===== src/rtl/miter_key_sweep.sv =====
// Key-sweep controller around the lock-verification miter: latches a key, walks every input
// pattern, and grades the key by miter mismatches. Optional: MITER_SWEEP_EARLY_STOP_EN.
module miter_key_sweep #(
   parameter int unsigned NIN    = 5,
   parameter int unsigned NKEY   = 10,
   parameter int unsigned NOUT   = 2,
   parameter int unsigned SETTLE = 1,
   parameter int unsigned CNTW   = 8
) (
   input  logic            C,
   input  logic            R,
   input  logic            start,
   input  logic            abort,
   input  logic [NKEY-1:0] key_in,
   output logic [NIN-1:0]  pat_out,
   output logic [NKEY-1:0] key_out,
   input  logic [NOUT-1:0] q_in,
   input  logic            z_in,
   output logic            busy,
   output logic            done,
   output logic            key_ok,
   output logic [CNTW-1:0] err_cnt,
   output logic [NOUT-1:0] out_fail,
   output logic [NIN-1:0]  first_fail_pat,
   output logic            first_fail_vld
);

   localparam int unsigned SW = 4;

   typedef enum logic [1:0] {ST_IDLE, ST_WAIT, ST_SAMPLE, ST_DONE} state_e;

   state_e          state_q, state_d;
   logic [SW-1:0]   cnt_q, cnt_d;
   logic [NIN-1:0]  pat_q, pat_d;
   logic [NKEY-1:0] key_q, key_d;
   logic            busy_q, busy_d;
   logic            done_q, done_d;
   logic            ok_q, ok_d;
   logic [CNTW-1:0] err_q, err_d;
   logic [NOUT-1:0] of_q, of_d;
   logic [NIN-1:0]  ffp_q, ffp_d;
   logic            ffv_q, ffv_d;
   logic            last_pat_c;
   logic            stop_c;

   assign last_pat_c = (pat_q == {NIN{1'b1}});
`ifdef MITER_SWEEP_EARLY_STOP_EN
   assign stop_c = last_pat_c | ~z_in;
`else
   assign stop_c = last_pat_c;
`endif

   always_ff @(posedge C or negedge R) begin
      if (!R) state_q <= ST_IDLE;
      else    state_q <= state_d;
   end

   // Next-state: abort pre-empts both settling and sampling.
   always_comb begin
      state_d = state_q;
      unique case (state_q)
         ST_IDLE: begin
            if (start) state_d = (SETTLE == 0) ? ST_SAMPLE : ST_WAIT;
         end
         ST_WAIT: begin
            if (abort)                    state_d = ST_IDLE;
            else if (cnt_q <= SW'(1))     state_d = ST_SAMPLE;
         end
         ST_SAMPLE: begin
            if (abort)       state_d = ST_IDLE;
            else if (stop_c) state_d = ST_DONE;
            else             state_d = (SETTLE == 0) ? ST_SAMPLE : ST_WAIT;
         end
         ST_DONE: state_d = ST_IDLE;
         default: state_d = ST_IDLE;
      endcase
   end

   always_comb begin
      cnt_d  = cnt_q;
      pat_d  = pat_q;
      key_d  = key_q;
      done_d = 1'b0;
      ok_d   = ok_q;
      err_d  = err_q;
      of_d   = of_q;
      ffp_d  = ffp_q;
      ffv_d  = ffv_q;
      busy_d = (state_d == ST_WAIT) || (state_d == ST_SAMPLE);
      unique case (state_q)
         ST_IDLE: begin
            if (start) begin
               key_d = key_in;
               pat_d = '0;
               err_d = '0;
               of_d  = '0;
               ffv_d = 1'b0;
               ok_d  = 1'b0;
               cnt_d = SW'(SETTLE);
            end
         end
         ST_WAIT: begin
            cnt_d = cnt_q - SW'(1);
            if (abort) ok_d = 1'b0;
         end
         ST_SAMPLE: begin
            if (abort) begin
               ok_d = 1'b0;
            end else begin
               if (!z_in) begin
                  if (err_q != {CNTW{1'b1}}) err_d = err_q + CNTW'(1);
                  if (!ffv_q) begin
                     ffp_d = pat_q;
                     ffv_d = 1'b1;
                  end
               end
               of_d = of_q | ~q_in;
               if (!stop_c) begin
                  pat_d = pat_q + NIN'(1);
                  cnt_d = SW'(SETTLE);
               end
            end
         end
         default: ;
      endcase
      // Verdict includes the final sample's contribution.
      if (state_q == ST_SAMPLE && state_d == ST_DONE) begin
         done_d = 1'b1;
         ok_d   = (err_d == '0) && (of_d == '0);
      end
   end

   always_ff @(posedge C or negedge R) begin
      if (!R) begin
         cnt_q  <= '0;
         pat_q  <= '0;
         key_q  <= '0;
         busy_q <= 1'b0;
         done_q <= 1'b0;
         ok_q   <= 1'b0;
         err_q  <= '0;
         of_q   <= '0;
         ffp_q  <= '0;
         ffv_q  <= 1'b0;
      end else begin
         cnt_q  <= cnt_d;
         pat_q  <= pat_d;
         key_q  <= key_d;
         busy_q <= busy_d;
         done_q <= done_d;
         ok_q   <= ok_d;
         err_q  <= err_d;
         of_q   <= of_d;
         ffp_q  <= ffp_d;
         ffv_q  <= ffv_d;
      end
   end

   assign pat_out        = pat_q;
   assign key_out        = key_q;
   assign busy           = busy_q;
   assign done           = done_q;
   assign key_ok         = ok_q;
   assign err_cnt        = err_q;
   assign out_fail       = of_q;
   assign first_fail_pat = ffp_q;
   assign first_fail_vld = ffv_q;

endmodule

===== config.mk =====
export PLATFORM = asap7
export DESIGN_NAME = miter_key_sweep
export DESIGN_NICKNAME = d
export VERILOG_FILES = /design/src/rtl/miter_key_sweep.sv
export SDC_FILE = /design/constraint.sdc
export NUM_CORES = 1
export LEC_CHECK = 0
export BUFFER_PORTS_ARGS = -buffer_cell BUFx2_ASAP7_75t_R
export CAP_MARGIN = 20
export CORE_MARGIN = 0.75
export CORE_UTILIZATION = 31
export CORNER = TC
export CTS_CLUSTER_DIAMETER = 50
export DETAILED_ROUTE_END_ITERATION = 10
export GPL_ROUTABILITY_DRIVEN = 0
export PLACE_DENSITY = 0.64
export SYNTH_ARGS = -nofsm -noshare
export SYNTH_HDL_FRONTEND = slang
export SYNTH_SLANG_ARGS = --single-unit

===== constraint.sdc =====
# times in ps, capacitances in fF
create_clock -name C -period 295 [get_ports C]
set_input_delay 59 -clock C [delete_from_list [all_inputs] [get_ports C]]
set_output_delay 59 -clock C [all_outputs]
set_load 1 [all_outputs]

==> results of run 1 <==
[repair_timing]
item                                   CTS  global route
setup buffers                            0             3
resized for setup                        0             0
setup endpoints to repair                0             5
endpoints found under the hold margin    0             0
[critical path, cell delays in order, from the launching register on]
cell and delay (ps):
DFFASRHQNx1 69, OR5x1 63, BUFx3 27, AND4x1 20, OA21x2 28, AND3x1 21
XNOR2x2 29, AND2x2 19
[how the worst max path moves through the flow]
stage,endpoint,slack (ps),depth (start not counted)
detailed placement,key_ok,6,6
finish,cnt_q[3],3,7
global route,cnt_q[3],-7,7
CTS,cnt_q[3],0.3,7
floorplan,key_ok,0.7,6
global placement,key_ok,9,7
[per-stage QoR]
stage               cells  power (W)  hold WS, ps
floorplan             265   0.000422         37.8
global placement      402   0.000496         58.1
detailed placement    402   0.000498         57.9
CTS                   409   0.000582         16.2
global route          412   0.000609         14.3
finish                412   0.000583         16.8
[Yosys cell counts, drive strengths merged]
master / instances / share of area
TIEHI: 1 / 0.0014
OA21: 17 / 0.056
NOR3: 2 / 0.010
AOI211: 1 / 0.0056
OR5: 4 / 0.015
AO21: 26 / 0.073
AO22: 1 / 0.0042
XNOR2: 2 / 0.010
AOI22: 2 / 0.0093
AOI21: 6 / 0.022
NOR2: 9 / 0.025
OAI21: 3 / 0.011
OR2: 2 / 0.0056
INV: 43 / 0.063
AO32: 1 / 0.0037
AND2: 18 / 0.050
AND4: 2 / 0.0065
OR3: 15 / 0.043
AND3: 8 / 0.023
NAND2: 5 / 0.014
AND5: 1 / 0.0037
OAI22: 2 / 0.0093
OR4: 7 / 0.024
DFFASRHQN: 40 / 0.49
BUF: 8 / 0.024
[state kept, by name (all words and copies together), names as in the netlist]
| signal | flops |
|---|---|
| key_out | 10 |
| err_cnt | 8 |
| first_fail_pat | 5 |
| pat_out | 5 |
| cnt_q | 4 |
| out_fail | 2 |
| state_q | 2 |
| busy | 1 |
| done | 1 |
| first_fail_vld | 1 |
| key_ok | 1 |
[kinds of logic (layout without fill, tap and decap cells)]
group	Yosys count	count (layout)
and+or+nand+nor	73	73
AOI/OAI and AO/OA	59	59
buffers and inverters	51	126
DFF	40	40
xor gates and xnor gates	2	2
other	1	40
[power by group]
part | internal [W] | leakage (nW) | switching, W
clock network | 0.0000348 | 0.716 | 0.0000512
logic | 0.000148 | 24.2 | 0.000135
registers | 0.000189 | 6.25 | 0.0000246
[layout make-up]
cell class              instances  area, um2  area share
repair buffers                 76       5.98       0.146
well taps                      72       2.10      0.0514
tie cells                      40       1.75      0.0428
multi-input cells             134       13.3       0.325
flip-flops and latches         40       15.2       0.371
clock buffers                   7      0.642      0.0157
inverters                      43       1.97      0.0481
[per-layer routing]
layer,vias up,track usage,part of all wire
M7,-,0,0.0016
M4,44,0.0185,0.066
M2,1301,0.134,0.40
M5,2,0.0242,0.049
M3,129,0.120,0.48
M6,2,0,0
M1,937,-,-
==> impl_metrics.ini, run 1 <==
[run_status]
status = finished clean

[worst_setup_path]
crit_start = pat_out[0]
rr_worst_depth = 7
path_max_fanout = 4
worst-setup-path-type = reg -> reg
regToRegSetupSlack_ps = 3
crit_path_end_kind = register
critPathArrivalTime_ps = 331
crit-reg2reg-capture = cnt_q[3]
required_ps = 333
critPathLaunchType = register
rr_startpoint = pat_out[0]

[clock_tree]
holdBufCountCts = 0
clk_latency_ps = 54
cts.path.max_buffers = 2
cts_root_buf = BUFx2
clkSinkCount = 40
clock_tree.htree_level_count = 2
path_clk_slew_ps = 36
cts_buffers = 5
cts_tree = done

[timing]
slew_headroom = 0.441
max_freq_ghz = 3.42
fin_tns_setup_ps = 0
hold_viol = 0
period_needed_ps = 292
period_share = 0.991
fin_ws_ps = 2.58
finClkSkew_ps = 4.88
final_max_slew_viol_count = 0
rsz0062_at_grt = true
worst_pin_slew_ps = 179
setup_viol_count_final = 0

[layout]
fin_area_um2 = 40.9
final_common_cell = BUFx2
nFillCells = 529
synthToLayoutAreaGrowth_pct = 31.0
drive_gt1_frac = 0.382
antenna_cells = 0
fin_nets = 357
mostFrequentLayoutCells = BUFx2, INVx1, DFFASRHQNx1, TIEHIx1, AO21x1
final_core_util = 0.421

[run]
drv_cap = 0

[synthesis]
ys_types = 33
syn_area_um2 = 31.2
synth-seq-cells = 40
syn_area_per_cell_um2 = 0.138
synth_warnings = 1
synth_compound_area_frac = 0.194
synth_fa_ha_area_frac = 0
seq_area_frac_synth = 0.486
syn_inst = 226
synth_comb_area_leader = simple AND/OR/NAND/NOR gates
synth_xor_area_frac = 0.0103
synthSimpleGateAreaFrac = 0.221

[floorplanning]
core_um2 = 97.1
start_util = 0.321
fp.dieH_um = 11.5
pin_count = 51
num_rows = 36
die_w_um = 11.5
fp.dieArea_um2 = 133

[route]
post-route-drc-count = 0
ant_nets = 0
wl_per_cell_um = 1.54
m4WireLength_um = 42
drt_iter0_markers = 108
drt-m2-wl_um = 252
via_count = 2415
routed_wl_um = 634
routed_via_density = 5.86
wl_m3_um = 306
drtPass1Iterations = 4

[worst_hold_path]
holdPathEnd = state_q[1]
hold_path.class = in -> reg
hold_depth = 2
hold_start = abort

[global_routing]
grt_pass1_vias = 2362
grt_usage = 0.0605
overflow = 0
grt_pass1_wl_mm = 1.05
grt_start_max_net_pins = 41

[placement]
dpl_cell_area_um2 = 40.0
place_hpwl_um = 478
pre_cts_ws_ps = 5.64
io_buffers = 50

[power]
peakVddDrop_mv = 3.78
leakage_nw = 31.2
p_per_area_nw_per_um2 = 14200
Note: power is estimated with default switching activity, not from simulation.
==> inputs of run 2 (changes only) <==
--- a/config.mk
+++ b/config.mk
@@ -5,6 +5,7 @@
 export SDC_FILE = /design/constraint.sdc
 export NUM_CORES = 1
 export LEC_CHECK = 0
+export ABC_CLOCK_PERIOD_IN_PS = 295
 export BUFFER_PORTS_ARGS = -buffer_cell BUFx2_ASAP7_75t_R
 export CAP_MARGIN = 20
 export CORE_MARGIN = 0.75
@@ -13,6 +14,7 @@
 export CTS_CLUSTER_DIAMETER = 50
 export DETAILED_ROUTE_END_ITERATION = 10
 export GPL_ROUTABILITY_DRIVEN = 0
+export GPL_TIMING_DRIVEN = 0
 export PLACE_DENSITY = 0.64
 export SYNTH_ARGS = -nofsm -noshare
 export SYNTH_HDL_FRONTEND = slang
==> impl_metrics.ini, run 2 (synthesized netlist as in run 1, its figures left out) <==
[layout]
largest_reg_flops = 10
antenna_cells = 0
fin_area_um2 = 40.5
final_cell_count_no_fill = 408
mostFrequentLayoutCells = BUFx2, INVx1, DFFASRHQNx1, TIEHIx1, AO21x1
final_core_util = 0.417
drive_gt1_frac = 0.378
fin_nets = 353
synthToLayoutAreaGrowth_pct = 29.8
final_common_cell = BUFx2

[floorplanning]
num_rows = 36
start_util = 0.321
fp.dieArea_um2 = 133
core_um2 = 97.1
pin_count = 51
fp.dieH_um = 11.5
die_w_um = 11.5

[worst_setup_path]
crit_family = simple AND/OR/NAND/NOR gates
critPathLaunchType = register
worst-setup-path-type = reg -> reg
rr_worst_depth = 6
crit_path_end_kind = register
required_ps = 331
crit_start = pat_out[2]
critical_path_buf_inv_count = 0
rr_startpoint = pat_out[2]
path_max_fanout = 4
critPathArrivalTime_ps = 341
path_common_cell = OR5x1
cp_cell_sequence = OR5x1 > AND3x2 > OR3x1 > AO21x1 > OR5x1 > OAI22x1
endpoint = key_ok
cp_num_cells = 6
crit-reg2reg-capture = key_ok
regToRegSetupSlack_ps = -10
max_stage_delay_ps = 78
critical-path-slowest-cell = DFFASRHQNx1

[timing]
setup_viol_count_final = 1
finClkSkew_ps = 5.57
max_freq_ghz = 3.28
worst_pin_slew_ps = 181
slew_headroom = 0.435
hold_viol = 0
final_max_slew_viol_count = 0
fin_ws_ps = -10.3
period_share = 1.03
rsz0062_at_grt = true
period_needed_ps = 305

[route]
ant_nets = 0
wl_m3_um = 329
m4WireLength_um = 37
routed_wl_um = 650
drt-m2-wl_um = 253
wl_per_cell_um = 1.59
post-route-drc-count = 0
routed_via_density = 5.87
drt_iter0_markers = 35
via_count = 2396
drtPass1Iterations = 2

[clock_tree]
cts_root_buf = BUFx2
clock_tree.htree_level_count = 2
clk_latency_ps = 56
cts_tree = done
holdBufCountCts = 0
clkSinkCount = 40
path_clk_slew_ps = 38
cts.path.max_buffers = 2
cts_buffers = 5

[run_status]
status = finished, violations left
violations = negative setup slack

[worst_hold_path]
hold_path.class = in -> reg

[global_routing]
grt_usage = 0.0600
grt_start_max_net_pins = 41
grt_pass1_vias = 2237
grt_pass1_wl_mm = 1.04
overflow = 0

[run]
drv_cap = 0

[power]
leakage_nw = 30.3
peakVddDrop_mv = 3.38
p_per_area_nw_per_um2 = 14300

[placement]
io_buffers = 50
dpl_cell_area_um2 = 38.7
pre_cts_ws_ps = -15.6
dp.cells = 387
place_hpwl_um = 466
[run 2: report_power, final]
part           switching, W  internal [W]
sequential        0.0000187      0.000189
clock             0.0000549     0.0000202
combinational      0.000144      0.000153
total              0.000217      0.000362
[run 2: worst min-delay path by stage]
stage,startpoint,end,slack (ps),depth (start not counted)
2_1_floorplan,R,busy,38,0
6_report,abort,state_q[1],15,2
5_1_grt,abort,state_q[1],12,2
3_3_place_gp,key_ok,key_ok,57,1
3_5_place_dp,key_ok,key_ok,58,1
4_1_cts,abort,state_q[1],14,2
[run 2: cell type report]
cell class | count | area, um2
Multi-Input combinational cell | 134 | 13.3
Fill cell | 558 | 56.6
Sequential cell | 40 | 15.2
Clock buffer | 5 | 0.365
Tie cell | 40 | 1.75
Clock inverter | 2 | 0.146
Inverter | 43 | 1.97
Tap cell | 72 | 2.10
Buffer | 8 | 0.816
Timing Repair Buffer | 64 | 4.93
[run 2: metal layers]
layer  global-route usage  part of all wire  vias to the layer above
M6                      0                 0                        0
M1                      -                 -                      929
M5                 0.0267             0.046                        0
M2                  0.128              0.39                     1308
M3                  0.125              0.51                      119
M7                      0                 0                        -
M4                 0.0132             0.057                       40
[run 2: what timing repair did]
action                     4_1_cts  5_1_grt
gates resized for setup          0        2
setup buffers                    9        5
setup endpoints to repair        2        5
pin swaps                        7        4
[run 2: through the flow]
step | power, W | hold slack (ps) | setup TNS (ps)
floorplan | 0.000422 | 37.8 | 0
global placement | 0.000489 | 56.9 | -20.8
detailed placement | 0.000492 | 57.9 | -21.2
CTS | 0.000572 | 13.9 | -7.56
global route | 0.000604 | 12.3 | -23.7
finish | 0.000579 | 15.4 | -10.3
==> inputs of run 3 (changes only) <==
--- a/config.mk
+++ b/config.mk
@@ -5,6 +5,7 @@
 export SDC_FILE = /design/constraint.sdc
 export NUM_CORES = 1
 export LEC_CHECK = 0
+export ABC_AREA = 1
 export ABC_CLOCK_PERIOD_IN_PS = 295
 export BUFFER_PORTS_ARGS = -buffer_cell BUFx2_ASAP7_75t_R
 export CAP_MARGIN = 20
@@ -15,7 +16,7 @@
 export DETAILED_ROUTE_END_ITERATION = 10
 export GPL_ROUTABILITY_DRIVEN = 0
 export GPL_TIMING_DRIVEN = 0
-export PLACE_DENSITY = 0.64
+export PLACE_DENSITY = 0.63
 export SYNTH_ARGS = -nofsm -noshare
 export SYNTH_HDL_FRONTEND = slang
 export SYNTH_SLANG_ARGS = --single-unit
==> impl_metrics.ini, run 3 <==
[synthesis]
synth_commonest_cells = INVx1, DFFASRHQNx1, NOR2x1
yosysTopAreaCell = DFFASRHQNx1
synth.most_common_cell = INVx1
syn_inst = 249
seq_area_frac_synth = 0.456
yosys.area.top_type_share = 0.456
synth-seq-cells = 40
async_flop_share = 1.00
syn_area_per_cell_um2 = 0.134
syn_area_um2 = 33.3
synthTopCellsByArea = DFFASRHQNx1, NOR2x1, AO21x1, INVx1, NOR2x2
ys_types = 27
synth_top_flop_cell = DFFASRHQNx1
synth_warnings = 1

[placement]
dp.cells = 414
pre_cts_ws_ps = -3.56
io_buffers = 50
place_hpwl_um = 476

[timing]
whs_ps = 18.2
setup_viol_count_final = 0
period_share = 0.956
rsz0062_at_grt = false
fin_ws_ps = 12.9
max_freq_ghz = 3.54
hold_viol = 0
period_needed_ps = 282
worst_pin_slew_ps = 183
slew_headroom = 0.428
final_max_slew_viol_count = 0
finClkSkew_ps = 5.04

[route]
wl_per_cell_um = 1.40
via_count = 2314
routed_via_density = 5.41
post-route-drc-count = 0
ant_nets = 0
drtPass1Iterations = 3
routed_wl_um = 600
drt_iter0_markers = 59

[clock_tree]
cts_buffers = 5
cts_root_buf = BUFx2
clkSinkCount = 40
holdBufCountCts = 0
clock_tree.htree_level_count = 2
clk_latency_ps = 54
cts_tree = done
cts_resized = 0
cts.path.max_buffers = 2
path_clk_slew_ps = 37

[worst_setup_path]
rr_startpoint = pat_out[1]
endpoint = cnt_q[0]
path_common_cell = NOR2x1
max_stage_delay_ps = 79
critPathArrivalTime_ps = 317
path_max_fanout = 5
cp_cell_sequence = NOR2x1 > NAND3x1 > NOR2x1 > AND2x2 > OR3x1 > AO21x1 > OAI21x1
crit-reg2reg-capture = cnt_q[0]
critical-path-slowest-cell = DFFASRHQNx1
regToRegSetupSlack_ps = 13
crit_family = simple AND/OR/NAND/NOR gates
rr_worst_depth = 7
critical_path_buf_inv_count = 0
crit_start = pat_out[1]
critPathLaunchType = register
cp_num_cells = 7
required_ps = 330
worst-setup-path-type = reg -> reg
crit_path_end_kind = register

[power]
p_per_area_nw_per_um2 = 13100
leakage_nw = 29.4
peakVddDrop_mv = 4.32
power.total_w = 0.000552

[global_routing]
grt_usage = 0.0558
grt_start_max_net_pins = 41
grt_pass1_wl_mm = 1.00
overflow = 0
grt_pass1_vias = 2207

[layout]
mostFrequentLayoutCells = BUFx2, INVx1, DFFASRHQNx1, TIEHIx1, NOR2x1
synthToLayoutAreaGrowth_pct = 26.3
drive_gt1_frac = 0.310
largest_reg_flops = 10
fin_nets = 369
antenna_cells = 0
final_core_util = 0.397
final_common_cell = BUFx2
final_cell_count_no_fill = 428

[floorplanning]
fp.dieH_um = 11.9
die_w_um = 11.9
pin_count = 51
start_util = 0.314
fp.dieArea_um2 = 141
core_um2 = 106
num_rows = 38

[run_status]
status = finished clean

[worst_hold_path]
hold_path.class = in -> reg

[run]
drv_cap = 0
==> run 3: kinds of logic after synthesis <==
| kind of cell | after synthesis | synth area share |
|---|---|---|
| xor gates and xnor gates | 2 | 0.00964 |
| and+or+nand+nor | 81 | 0.249 |
| DFF | 40 | 0.456 |
| other | 1 | 0.00131 |
| AOI/OAI and AO/OA | 61 | 0.195 |
| buffers and inverters | 64 | 0.0898 |
==> run 3: per-stage QoR <==
stage               instance area [um2]  TNS, ps
finish                             42.0        0
global route                       42.0        0
CTS                                41.5        0
detailed placement                 40.8    -3.56
global placement                   40.8    -2.68
floorplan                          35.0        0
==> run 3: timing repair <==
item | CTS | global route
setup buffers | 2 | 5
setup endpoints to repair | 1 | 7
pin swaps | 0 | 1
==> run 3: how the worst min path moves through the flow <==
stage | start | end | depth (start not counted)
after floorplan | R | busy | 0
after global routing | key_in[1] | key_out[1] | 2
final | key_in[2] | key_out[2] | 2
after CTS | key_in[2] | key_out[2] | 2
after detailed placement | out_fail[1] | out_fail[1] | 1
after global placement | out_fail[1] | out_fail[1] | 1
==> run 3: worst reg2reg max path, stage delays in order (launching register included) <==
cell,delay (ps)
DFFASRHQNx1,79
NOR2x1,28
NAND3x1,23
NOR2x1,26
AND2x2,32
OR3x1,37
AO21x1,30
OAI21x1,9
==> run 3: cell type report <==
| cell class | instances | area, um2 |
|---|---|---|
| tap | 76 | 2.22 |
| sequential | 40 | 15.2 |
| clock buffer | 5 | 0.365 |
| clock inverter | 2 | 0.146 |
| timing repair buffer | 57 | 4.32 |
| fill | 566 | 63.8 |
| tie | 40 | 1.75 |
| buffer | 2 | 0.146 |
| inverter | 62 | 2.84 |
| multi-input combinational | 144 | 15.1 |
==> run 3: power by group <==
part | internal, W | switching [W] | leakage (nW) | total [W]
logic | 0.000126 | 0.000144 | 22.7 | 0.000270
clock network | 0.0000202 | 0.0000524 | 0.495 | 0.0000727
registers | 0.000178 | 0.0000310 | 6.15 | 0.000209
==> run 3: metal layers <==
layer | vias up | track usage | wire (um)
M7 | - | 0 | 0
M6 | 0 | 0 | 0
M5 | 0 | 0.0133 | 15
M4 | 29 | 0.0195 | 46
M3 | 99 | 0.105 | 277
M2 | 1257 | 0.136 | 260
M1 | 929 | - | -
